$ cat config.mk
export PLATFORM = asap7
export DESIGN_NAME = gpio_bank_scheduler_flat
export DESIGN_NICKNAME = d
export VERILOG_FILES = /design/src/rtl/gpio_bank_scheduler_if.sv /design/src/rtl/gpio_bank_scheduler.sv /design/src/flat_wrapper.sv
export SDC_FILE = /design/constraint.sdc
export NUM_CORES = 1
export LEC_CHECK = 0
export ABC_AREA = 1
export BUFFER_PORTS_ARGS = -buffer_cell BUFx2_ASAP7_75t_R
export CAP_MARGIN = 10
export CORE_ASPECT_RATIO = 1.4
export CORE_MARGIN = 1.2
export CORE_UTILIZATION = 49
export CORNER = WC
export DETAILED_ROUTE_END_ITERATION = 6
export HOLD_SLACK_MARGIN = 5.0
export PLACE_DENSITY = 0.7
export SLEW_MARGIN = 10
export SYNTH_ARGS = -nofsm -noshare
export SYNTH_HDL_FRONTEND = slang
export SYNTH_SLANG_ARGS = --single-unit
export TNS_END_PERCENT = 1
$ cat constraint.sdc
# times in ps, capacitances in fF
create_clock -name clk -period 370 [get_ports clk]
set_input_delay 74 -clock clk [delete_from_list [all_inputs] [get_ports clk]]
set_output_delay 74 -clock clk [all_outputs]
set_load 1 [all_outputs]
$ cat src/rtl/gpio_bank_scheduler_if.sv
// Host register-access bus of the GPIO bank scheduler.
//   host_req   : request, held high by the host until host_ack
//   host_we    : 1 = write shadow[host_addr], 0 = read capture[host_addr]
//   host_addr  : bank index
//   host_wdata : shadow write data
//   host_ack   : one-cycle completion pulse
//   host_rdata : capture read data, valid in the ack cycle, held until next read ack
// master = host side, slave = scheduler side.
interface gpio_bank_scheduler_if #(
  parameter int WIDTH = 32,
  parameter int AW    = 2
);
  logic             host_req;
  logic             host_we;
  logic [AW-1:0]    host_addr;
  logic [WIDTH-1:0] host_wdata;
  logic             host_ack;
  logic [WIDTH-1:0] host_rdata;

  modport master (
    output host_req, host_we, host_addr, host_wdata,
    input  host_ack, host_rdata
  );

  modport slave (
    input  host_req, host_we, host_addr, host_wdata,
    output host_ack, host_rdata
  );
endinterface

$ cat src/rtl/gpio_bank_scheduler.sv
// Time-multiplexed controller for the banked fast-GPIO datapath.
// Keeps one shadow output word and one captured input word per bank and
// round-robin scans the banks (DRIVE the shadow word, then SAMPLE the input
// bank). Host accesses to shadow/capture are slotted in between banks, at
// most one HOST slot per bank, so neither the scan nor the host can starve.
// Ports:
//   clk, rstn   : clock, asynchronous active-low reset
//   scan_en     : level, 1 = keep scanning
//   host        : host access bus (slave modport)
//   pin_sel     : bank addressed on the pin bus
//   pin_wen     : load output bank pin_sel with pin_wdata at this edge
//   pin_wdata   : shadow[pin_sel] during DRIVE
//   pin_ren     : input bank pin_sel sampled this cycle
//   pin_rdata   : combinational input-bank value for pin_sel
//   scan_done   : one-cycle pulse after bank NBANK-1 has been captured
module gpio_bank_scheduler #(
  parameter int WIDTH = 32,
  parameter int NBANK = 4,
  parameter int AW    = 2
) (
  input  logic                 clk,
  input  logic                 rstn,
  input  logic                 scan_en,
  gpio_bank_scheduler_if.slave host,
  output logic [AW-1:0]        pin_sel,
  output logic                 pin_wen,
  output logic [WIDTH-1:0]     pin_wdata,
  output logic                 pin_ren,
  input  logic [WIDTH-1:0]     pin_rdata,
  output logic                 scan_done
);

  typedef enum logic [1:0] {IDLE, DRIVE, SAMPLE, HOST} state_t;

  state_t           state_reg, state_next;
  logic [AW-1:0]    bank_reg, bank_next;
  logic [WIDTH-1:0] shadow_reg  [NBANK];
  logic [WIDTH-1:0] capture_reg [NBANK];
  logic [WIDTH-1:0] host_rdata_reg, host_rdata_next;
  logic             scan_done_reg;

  logic [NBANK-1:0] addr_hit;
  logic [NBANK-1:0] bank_hit;
  logic             bank_wrap;
  logic [WIDTH-1:0] shadow_at_bank;
  logic [WIDTH-1:0] capture_at_addr;

  // One-hot decodes. An out-of-range host_addr hits no bank, which is what
  // makes such writes no-ops and such reads return 0.
  for (genvar gi = 0; gi < NBANK; gi++) begin : g_decode
    assign addr_hit[gi] = (host.host_addr == AW'(gi));
    assign bank_hit[gi] = (bank_reg == AW'(gi));
  end

  assign bank_wrap = (bank_reg == AW'(NBANK - 1));
  assign bank_next = bank_wrap ? '0 : bank_reg + AW'(1);

  always_comb begin
    shadow_at_bank  = '0;
    capture_at_addr = '0;
    for (int i = 0; i < NBANK; i++) begin
      if (bank_hit[i]) shadow_at_bank  = shadow_reg[i];
      if (addr_hit[i]) capture_at_addr = capture_reg[i];
    end
  end

  // ---------------- FSM: state register ----------------
  always_ff @(posedge clk or negedge rstn) begin
    if (!rstn) state_reg <= IDLE;
    else       state_reg <= state_next;
  end

  // ---------------- FSM: next state ----------------
  // DRIVE and HOST never go to HOST, so a host slot only ever follows a
  // completed SAMPLE (or IDLE): at most one host slot between banks.
  always_comb begin
    state_next = state_reg;
    case (state_reg)
      IDLE: begin
        if (host.host_req)  state_next = HOST;
        else if (scan_en)   state_next = DRIVE;
      end
      DRIVE:                state_next = SAMPLE;
      SAMPLE: begin
        if (host.host_req)  state_next = HOST;
        else if (scan_en)   state_next = DRIVE;
        else                state_next = IDLE;
      end
      HOST: begin
        if (scan_en)        state_next = DRIVE;
        else                state_next = IDLE;
      end
      default:              state_next = IDLE;
    endcase
  end

  // ---------------- FSM: outputs (decoded from registered state) ----------------
  always_comb begin
    pin_sel       = '0;
    pin_wen       = 1'b0;
    pin_ren       = 1'b0;
    pin_wdata     = '0;
    host.host_ack = 1'b0;
    case (state_reg)
      DRIVE: begin
        pin_sel   = bank_reg;
        pin_wen   = 1'b1;
        pin_wdata = shadow_at_bank;
      end
      SAMPLE: begin
        pin_sel = bank_reg;
        pin_ren = 1'b1;
      end
      HOST:    host.host_ack = 1'b1;
      default: ;
    endcase
  end

  assign host.host_rdata = host_rdata_reg;
  assign scan_done       = scan_done_reg;

  // Read data is latched on the edge entering HOST. When that edge also
  // closes the SAMPLE of the requested bank, the capture register is being
  // written at the same edge, so forward pin_rdata to return the new value.
  always_comb begin
    host_rdata_next = host_rdata_reg;
    if (state_next == HOST && !host.host_we) begin
      if (state_reg == SAMPLE && host.host_addr == bank_reg)
        host_rdata_next = pin_rdata;
      else
        host_rdata_next = capture_at_addr;
    end
  end

  always_ff @(posedge clk or negedge rstn) begin
    if (!rstn) begin
      bank_reg       <= '0;
      host_rdata_reg <= '0;
      scan_done_reg  <= 1'b0;
    end else begin
      host_rdata_reg <= host_rdata_next;
      scan_done_reg  <= (state_reg == SAMPLE) && bank_wrap;
      if (state_reg == SAMPLE) bank_reg <= bank_next;
    end
  end

  // Shadow words change only at the end of a HOST slot, so a DRIVE always
  // shows a whole word and a host write appears at the next DRIVE of that bank.
  always_ff @(posedge clk or negedge rstn) begin
    if (!rstn) begin
      for (int i = 0; i < NBANK; i++) begin
        shadow_reg[i]  <= '0;
        capture_reg[i] <= '0;
      end
    end else begin
      for (int i = 0; i < NBANK; i++) begin
        if (state_reg == SAMPLE && bank_hit[i])
          capture_reg[i] <= pin_rdata;
        if (state_reg == HOST && host.host_we && addr_hit[i])
          shadow_reg[i] <= host.host_wdata;
      end
    end
  end

endmodule

$ cat src/flat_wrapper.sv
// flat-port wrapper written by rule: the top's interface ports become plain ports
module gpio_bank_scheduler_flat 
#(
  parameter int WIDTH = 32,
  parameter int NBANK = 4,
  parameter int AW    = 2
)
  (clk, rstn, scan_en, pin_sel, pin_wen, pin_wdata, pin_ren, pin_rdata, scan_done, host_host_req, host_host_we, host_host_addr, host_host_wdata, host_host_ack, host_host_rdata);
  gpio_bank_scheduler_if #(.WIDTH(WIDTH), .AW(AW)) host_i ();
  input  logic clk;
  input  logic rstn;
  input  logic scan_en;
  output logic [AW-1:0] pin_sel;
  output logic pin_wen;
  output logic [WIDTH-1:0] pin_wdata;
  output logic pin_ren;
  input  logic [WIDTH-1:0] pin_rdata;
  output logic scan_done;
  input wire logic [$bits(host_i.host_req)-1:0] host_host_req;
  input wire logic [$bits(host_i.host_we)-1:0] host_host_we;
  input wire logic [$bits(host_i.host_addr)-1:0] host_host_addr;
  input wire logic [$bits(host_i.host_wdata)-1:0] host_host_wdata;
  output wire logic [$bits(host_i.host_ack)-1:0] host_host_ack;
  output wire logic [$bits(host_i.host_rdata)-1:0] host_host_rdata;
  assign host_i.host_req = host_host_req;
  assign host_i.host_we = host_host_we;
  assign host_i.host_addr = host_host_addr;
  assign host_i.host_wdata = host_host_wdata;
  assign host_host_ack = host_i.host_ack;
  assign host_host_rdata = host_i.host_rdata;
  gpio_bank_scheduler #(.WIDTH(WIDTH), .NBANK(NBANK), .AW(AW)) u_core (.clk(clk), .rstn(rstn), .scan_en(scan_en), .host(host_i), .pin_sel(pin_sel), .pin_wen(pin_wen), .pin_wdata(pin_wdata), .pin_ren(pin_ren), .pin_rdata(pin_rdata), .scan_done(scan_done));
endmodule
==> impl_metrics.ini, run 1 <==
[status]
status = complete, but fails checks
failed_checks = negative setup slack

[yosys]
synth_cells = 1560
synth_area_per_cell_um2 = 0.1419
synthXorXnorAreaFrac = 0.002174
synth_compound_area_frac = 0.2429
synth_top_area_frac = 0.5018
netlist_area_um2 = 221.3
yosys.area.top_type = DFFASRHQNx1
yosysUniqueCellTypes = 26
synthTopCellsByArea = DFFASRHQNx1 (50%), NOR2x1 (12%), AO21x1 (11%)
ys_seq_area_frac = 0.5018
ys_ff_latch = 293
synth_comb_area_leader = compound AO/OA/AOI/OAI gates
synthAdderAreaFrac = 0
yosys.area_share.simple = 0.1424
ys_warn_count = 1

[clock_tree]
clock_latency_ps = 121
cts_root_buf = BUFx8
cts_tree = done
clock_sinks = 293
numCtsBuffers = 17
htree_levels = 1
clk_pin_slew_ps = 25
cts.path.max_buffers = 3

[sta]
finalWorstSetupSlack_ps = -173.8
worst_clock_skew_ps = 11.58
fin_crit_sh = 1.470
slew_headroom = 0.3600
rsz0062_at_grt = yes
finalMaxSlewViolations = 0
setup_violations = 195
worst_slew_pin_slew_ps = 204.8
post-route-min-period_ps = 543.8
fmax_mhz = 1839
hold_viol = 0
timing.hold.ws_ps = 14.15

[die]
coreArea_um2 = 444.0
chipWidth_um = 20.36
io_pins = 141
die_h_um = 27.55
row_count = 92
die_area_um2 = 560.9
initial_core_util = 0.4985

[layout]
diodes = 0
fillers = 2337
final_cell_mix = DFFASRHQNx1 (293), TIEHIx1 (293), NOR2x1 (290), AO21x1 (289), INVx1 (287)
stdcell_count = 2278
stdcell_area_um2 = 264.6
area_growth_pct = 19.54
regArea_um2 = 111.1
multi_input_area_um2 = 86.61
drive_gt1_frac = 0.2039
nNetsFinal = 2155
utilization = 0.5960

[grt]
grt_start_max_net_pins = 46
grt_pass1_wl_um = 7462
grt_usage = 0.1012
grt_pass1_vias = 14300
grt-ovfl-total = 0

[worst_setup_path]
start_kind = flop
end_kind = output pin
worstPathArrival_ps = 470
critPathMaxFanout = 8
critPathKind = flop to output pin
r2r-start = u_core.bank_reg[0]
startpoint = u_core.bank_reg[0]
cp.required_ps = 296

[hold_path]
min_path_type = primary input to flop
hold_start = host_host_wdata[29]

[detailed_routing]
vias = 15210
drc = 0
wl_m2_um = 1738
route.m4.wl_um = 458
antenna_left = 0
drtIter0Drc = 366
dr.pass1.iters = 4
wl_m3_um = 2416
wirelength_um = 4720
vias_per_cell = 6.676
wl_per_cell_um = 2.072

[placement]
gp_congestion = 0.5472
dp_cells = 2172
placed_area_um2 = 250.1
dp_hpwl_um = 3268
io_buffers = 140

[job]
drv_cap = 0

[pwr]
power.leakage_uw = 2.529
ir_drop_uv = 4640
power.density_cell_area_nw_per_um2 = 13510
==> report_power, final <==
group	internal, uW	total, uW	switching [uW]
Sequential	1250	1510	262
Combinational	818	1550	725
Clock	272	521	249
Total	2340	3580	1240
==> final cells by class <==
cell class | instances | area share
Sequential cell | 293 | 0.4198
Tie cell | 293 | 0.04843
Tap cell | 184 | 0.02028
Timing Repair Buffer | 317 | 0.1105
Multi-Input combinational cell | 868 | 0.3273
Inverter | 294 | 0.04899
Clock buffer | 23 | 0.02276
Clock inverter | 6 | 0.001984
==> cells in the mapped netlist <==
cell,instances
AND2x2,3
AND2x4,3
AND3x1,6
AO21x1,289
AO22x1,64
AOI22x1,62
BUFx12f,10
BUFx2,50
BUFx3,16
BUFx4f,5
BUFx5,2
BUFx6f,21
DFFASRHQNx1,293
INVx1,290
INVx2,4
NAND2x1,32
NAND2x2,1
NAND3x1,1
NOR2x1,296
NOR2x2,5
NOR3x1,3
OA21x2,35
OAI21x1,64
OR3x1,1
TIEHIx1,1
XOR2x2,3
==> critical path: stages (launching register included) <==
cell	delay, ps
DFFASRHQNx1	116
BUFx3	47
NOR2x2	35
BUFx6f	41
AO22x2	37
OA21x2	38
BUFx3	30
==> repair_timing <==
action                                  in CTS  in global routing
pin swaps                                    3                  3
hold buffers                                67                  0
gates cloned                                 5                  0
setup buffers                                5                  0
hold endpoints to repair                   334                  0
endpoints found under the setup margin     270                239
==> per-stage QoR <==
step                      setup TNS (ps)  worst slack, ps  total power, uW
final                             -11045           -173.8             3576
after global routing              -13590           -192.9             3718
after CTS                         -11616           -175.0             3575
after detailed placement           -4680           -42.22             2990
after global placement             -3876           -40.21             2969
after floorplan                    -1009           -10.27             2702
==> path summary, 6_finish.rpt <==
check,end,slack [ps],cells after the start
max in group asynchronous,u_core.shadow_reg[43],284,3
worst min-delay path,u_core.shadow_reg[61],14,3
worst min register to register,u_core.host.host_rdata[20],100,2
min in group asynchronous,u_core.host.host_rdata[16],31,3
worst max register to register,u_core.host.host_rdata[29],-96,9
worst max-delay path,pin_wdata[12],-174,6
==> cell families (layout without fill, tap and decap cells) <==
logic type | count (synthesis) | after routing
flip-flops | 293 | 293
XOR/XNOR | 3 | 3
other | 1 | 293
buffers and inverters | 398 | 640
AND/OR/NAND/NOR | 351 | 351
AO/OA/AOI/OAI | 514 | 514
==> metal layers <==
| metal | vias to the layer above | GRT usage | share of wire |
|---|---|---|---|
| M7 | - | 0 | 0 |
| M6 | 0 | 0 | 0 |
| M5 | 0 | 0.01744 | 0.023 |
| M4 | 77 | 0.01740 | 0.097 |
| M3 | 860 | 0.2182 | 0.51 |
| M2 | 8576 | 0.2395 | 0.37 |
| M1 | 5694 | - | - |
(Power assumes the default switching activity.)
==> run 2: changes to the inputs <==
BUFFER_PORTS_ARGS = default   (was -buffer_cell BUFx2_ASAP7_75t_R)
DONT_BUFFER_PORTS = 1   (was default)
PLACE_DENSITY = 0.67   (was 0.7)
==> run 2 against run 1 <==
- the run still ends with negative setup slack unresolved
- via count is 3.3% lower
- critical path type unchanged
- combinational power is 6% lower
- sequential share of layout area is 0.93 points higher
- non-clock buffer count is 80 lower
- routed wire length is 0.55% lower
- worst hold slack worse by 3.7 ps
- worst setup slack better by 34 ps
- fmax is 6.7% higher
==> impl_metrics.ini, run 2 (same netlist as run 1, synthesis figures left out) <==
[status]
status = complete, but fails checks
failed_checks = negative setup slack

[pwr]
power.density_cell_area_nw_per_um2 = 13460
power.leakage_uw = 2.401
ir_drop_uv = 3931

[die]
die_h_um = 27.55
die_area_um2 = 560.9
initial_core_util = 0.4985
row_count = 92
io_pins = 141
coreArea_um2 = 444.0
chipWidth_um = 20.36

[worst_setup_path]
cp.required_ps = 296
end_kind = output pin
worstPathArrival_ps = 436
critPathKind = flop to output pin
r2r-start = u_core.bank_reg[0]
start_kind = flop
r2r_setup_slack_ps = -48
critPathMaxFanout = 21
startpoint = u_core.bank_reg[1]

[clock_tree]
clock_latency_ps = 123
numCtsBuffers = 17
clk_pin_slew_ps = 26
clock_sinks = 293
cts_root_buf = BUFx8
cts.path.max_buffers = 3
htree_levels = 1
cts_tree = done

[detailed_routing]
antenna_left = 0
drtIter0Drc = 336
vias = 14700
dr.pass1.iters = 4
wl_per_cell_um = 2.136
wirelength_um = 4694
drc = 0
vias_per_cell = 6.690

[grt]
grt_pass1_wl_um = 7406
grt-ovfl-total = 0
grt_pass1_vias = 13660
grt_start_max_net_pins = 68
grt_usage = 0.1013

[layout]
area_growth_pct = 16.96
nNetsFinal = 2075
fillers = 2274
diodes = 0
final_cell_mix = DFFASRHQNx1 (293), TIEHIx1 (293), NOR2x1 (290), AO21x1 (289), INVx1 (288)
drive_gt1_frac = 0.1713
multi_input_area_um2 = 86.69
stdcell_count = 2198
regArea_um2 = 111.1

[sta]
worst_clock_skew_ps = 12.52
worst_slew_pin_slew_ps = 205.9
timing.hold.ws_ps = 10.49
setup_violations = 195
finalMaxSlewViolations = 0
post-route-min-period_ps = 509.5
slew_headroom = 0.3566
fmax_mhz = 1963
rsz0062_at_grt = yes
fin_crit_sh = 1.377
hold_viol = 0
finalWorstSetupSlack_ps = -139.5

[job]
drv_cap = 0

[placement]
io_buffers = 0
gp_congestion = 0.5545
dp_cells = 2022
dp_hpwl_um = 3125

[hold_path]
hold_start = scan_en
min_path_type = primary input to flop
-- run 2: cell count changes in the layout (fill, tap and decap cells not counted), moves of 3 or more --
cell	change
AND2x4	-3
BUFx6f	-14
BUFx3	-22
BUFx12f	+4
BUFx2	-52
-- run 2: final timing paths --
check | endpoint | cells after the start
worst max-delay path | pin_wdata[21] | 5
worst min-delay path | u_core.state_reg[0] | 3
worst max register to register | u_core.host.host_rdata[22] | 8
worst min register to register | u_core.host.host_rdata[9] | 2
max in group asynchronous | u_core.host.host_rdata[30] | 3
min in group asynchronous | u_core.capture_reg[29] | 3
-- run 2: what timing repair did --
action,4_1_cts,5_1_grt
hold buffers,135,3
endpoints found under the hold margin,357,4
cloned,3,0
endpoints found under the setup margin,254,285
setup buffers,6,0
pin swaps,38,2
-- run 2: layout make-up --
cell class / count / share of cell area
flip-flops and latches: 293 / 0.4290
well taps: 184 / 0.02073
multi-input cells: 868 / 0.3349
clock buffers: 22 / 0.02309
tie cells: 293 / 0.04950
clock inverters: 7 / 0.002422
repair buffers: 237 / 0.09034
inverters: 294 / 0.05001
-- run 2: through the flow --
step | area [um2] | total power, uW | worst slack, ps | TNS, ps | utilization
2_1_floorplan | 235.6 | 2702 | -10.27 | -1009 | -
4_1_cts | 257.9 | 3484 | -138.5 | -7419 | 0.5809
5_1_grt | 258.9 | 3628 | -157.4 | -10599 | 0.5831
6_report | 258.9 | 3484 | -139.5 | -8261 | 0.5831
3_3_place_gp | 238.7 | 2854 | -33.60 | -1666 | 0.5377
3_5_place_dp | 238.7 | 2874 | -38.45 | -2062 | 0.5377
-- run 2: worst max-delay path, stage by stage, from the launching register on --
cell and delay [ps]:
DFFASRHQNx1 101, BUFx3 49, AND2x4 39, BUFx12f 34, AO22x1 45, OA21x2 40
-- run 2: power by group --
group	total, uW	internal, uW	switching (uW)
logic	1450	748	703
registers	1500	1250	256
clock network	529	273	256
total	3480	2270	1210
-- run 2: layer usage --
metal | track usage | wire [um] | vias to the layer above | share of wire
M1 | - | - | 5535 | -
M2 | 0.2356 | 1701 | 8239 | 0.36
M3 | 0.2159 | 2413 | 852 | 0.51
M4 | 0.02630 | 487 | 78 | 0.10
M5 | 0.01609 | 91 | 0 | 0.019
M6 | 0 | 0 | 0 | 0
M7 | 0 | 0 | - | 0
==> run 3: changes to the inputs <==
CELL_PAD_IN_SITES_DETAIL_PLACEMENT = 1   (was default)
CELL_PAD_IN_SITES_GLOBAL_PLACEMENT = 2   (was default)
CORE_UTILIZATION = 39   (was 49)
PLACE_DENSITY = 0.76   (was 0.67)
==> run 3 against run 2 <==
- the run still ends with negative setup slack unresolved
- register-to-register slack worse by 18 ps
- combinational power up 4%
- worst hold slack is essentially flat
- critical path depth increased by 1
- critical path type unchanged
- sequential power hardly changed
- count of clock-buffer cells in the layout grew 6
- first-iteration DRC count fell by 13%
- cell count up 3.1%
- non-clock buffer count grew 43
- fmax down 2.5%
==> impl_metrics.ini, run 3 (same netlist as run 1, synthesis figures left out) <==
[grt]
grt_usage = 0.09058
grt_pass1_wl_um = 8038
grt_pass1_vias = 14590
grt-ovfl-total = 0
grt_start_max_net_pins = 161
busiest_layer = M3
grtUsagem2 = 0.1969
m3_usage = 0.2044
grtUsagem4 = 0.02079

[pwr]
switching_share = 0.3469
pwr-share-clk = 0.162
comb_power_share = 0.420
power_switching_uw = 1251
power.leakage_uw = 2.607
p_int_uw = 2352
ir_drop_uv = 5485
power.density_cell_area_nw_per_um2 = 13530
seq_power_share = 0.419
power_uw = 3606

[placement]
dp_hpwl_um = 3535
gp_congestion = 0.5414
dp_cells = 2062
placed_area_um2 = 242.2
io_buffers = 0

[worst_setup_path]
critPathKind = flop to output pin
worstPathArrival_ps = 449
path_delay_family = buffers and inverters
cp_slowest_stage_delay_ps = 98
path_cells = BUFx3 -> BUFx6f -> NOR2x2 -> BUFx6f -> AO22x2 -> OA21x2
worstRegToRegCells = 8
critPathMaxFanout = 6
critical-path-slowest-cell = DFFASRHQNx1
cp.required_ps = 296
start_kind = flop
cp_num_buf_inv = 3
end_kind = output pin
cp.depth = 6
crit_top_cell = BUFx6f

[status]
status = complete, but fails checks
failed_checks = negative setup slack

[clock_tree]
cts.path.max_buffers = 3
cts_root_buf = BUFx8
clock_sinks = 293
htree_levels = 1
cts_tree = done
numCtsBuffers = 18
clk_pin_slew_ps = 24
clock_latency_ps = 124

[sta]
finalWorstSetupSlack_ps = -152.5
slew_headroom = 0.3468
rsz0062_at_grt = yes
fin_crit_sh = 1.412
worst_slew_pin_slew_ps = 209.0
setup_violations = 235
hold_viol = 0
fmax_mhz = 1914
worst_clock_skew_ps = 10.78
post-route-min-period_ps = 522.5
finalMaxSlewViolations = 0

[die]
chipWidth_um = 22.53
initial_core_util = 0.3962
row_count = 103
die_area_um2 = 689.3
die_h_um = 30.59
coreArea_um2 = 558.6
io_pins = 141

[detailed_routing]
vias_per_cell = 6.655
antenna_left = 0
drtIter0Drc = 291
vias = 15080
dr.pass1.iters = 4
wl_per_cell_um = 2.335
wirelength_um = 5290
drc = 0

[hold_path]
min_path_type = primary input to async pin

[job]
drv_cap = 0

[layout]
final_cell_mix = DFFASRHQNx1 (293), TIEHIx1 (293), AO21x1 (289), INVx1 (288), NOR2x1 (287)
stdcell_count = 2266
diodes = 0
area_growth_pct = 20.43
stdcell_area_um2 = 266.6
utilization = 0.4772
nNetsFinal = 2119
drive_gt1_frac = 0.1971
## run 3: cell types whose count changed in the layout (fill, tap and decap cells not counted), moves of 4 or more
cell    before  now
BUFx2      160  178
BUFx3       21   27
BUFx5        7    1
AND3x1       1    5
BUFx6f      28   57
AO22x1      53   37
AO22x2      11   27
## run 3: metrics by stage
step | hold slack (ps) | TNS, ps | setup WS [ps]
floorplan | 45.75 | -1009 | -10.27
global placement | 45.97 | -3096 | -33.77
detailed placement | 45.92 | -3440 | -35.18
CTS | 5.208 | -8561 | -156.1
global route | 5.333 | -14216 | -175.6
finish | 10.53 | -10668 | -152.5
## run 3: what timing repair did
action,CTS,global route
pin swaps,2,39
gates cloned,2,3
hold endpoints to repair,456,16
setup buffers,5,5
hold buffers,148,8
endpoints found under the setup margin,289,307
resized for setup,45,50
## run 3: worst paths after layout
path,slack [ps],end,start
max,-152,pin_wdata[28],u_core.bank_reg[0]
min,11,u_core.host.host_rdata[8],rstn
max in group asynchronous,50,u_core.shadow_reg[110],rstn
min in group clk,11,u_core.shadow_reg[72],host_host_wdata[8]
min reg2reg,100,u_core.host.host_rdata[18],u_core.host.host_rdata[18]
max reg2reg,-65,u_core.capture_reg[13],u_core.bank_reg[0]
## run 3: area by class of cell
type,instances,area (um2)
multi-input cells,868,87.00
clock inverters,4,0.8311
clock buffers,28,7.115
tie cells,293,12.82
well taps,206,6.007
fillers,3636,292.1
repair buffers,280,28.78
inverters,294,12.95
flip-flops and latches,293,111.1
## run 3: worst min-delay path: cells and delay by family
family | cells | cell delay, ps
buffers and inverters | 4 | 99
## run 3: power groups by stage
| stage | registers, uW | logic (uW) | clock network [uW] |
|---|---|---|---|
| 3_3_place_gp | 1520 | 1370 | 0 |
| 5_1_grt | 1530 | 1610 | 616 |
| 3_5_place_dp | 1520 | 1390 | 0 |
| 2_1_floorplan | 1480 | 1220 | 0 |
| 6_report | 1510 | 1510 | 583 |
| 4_1_cts | 1510 | 1470 | 593 |
## run 3: per-layer routing
layer	part of all wire	wire length (um)
M2	0.37	1941
M3	0.54	2844
M4	0.073	384
M5	0.022	119
M6	0	0
M7	0	0
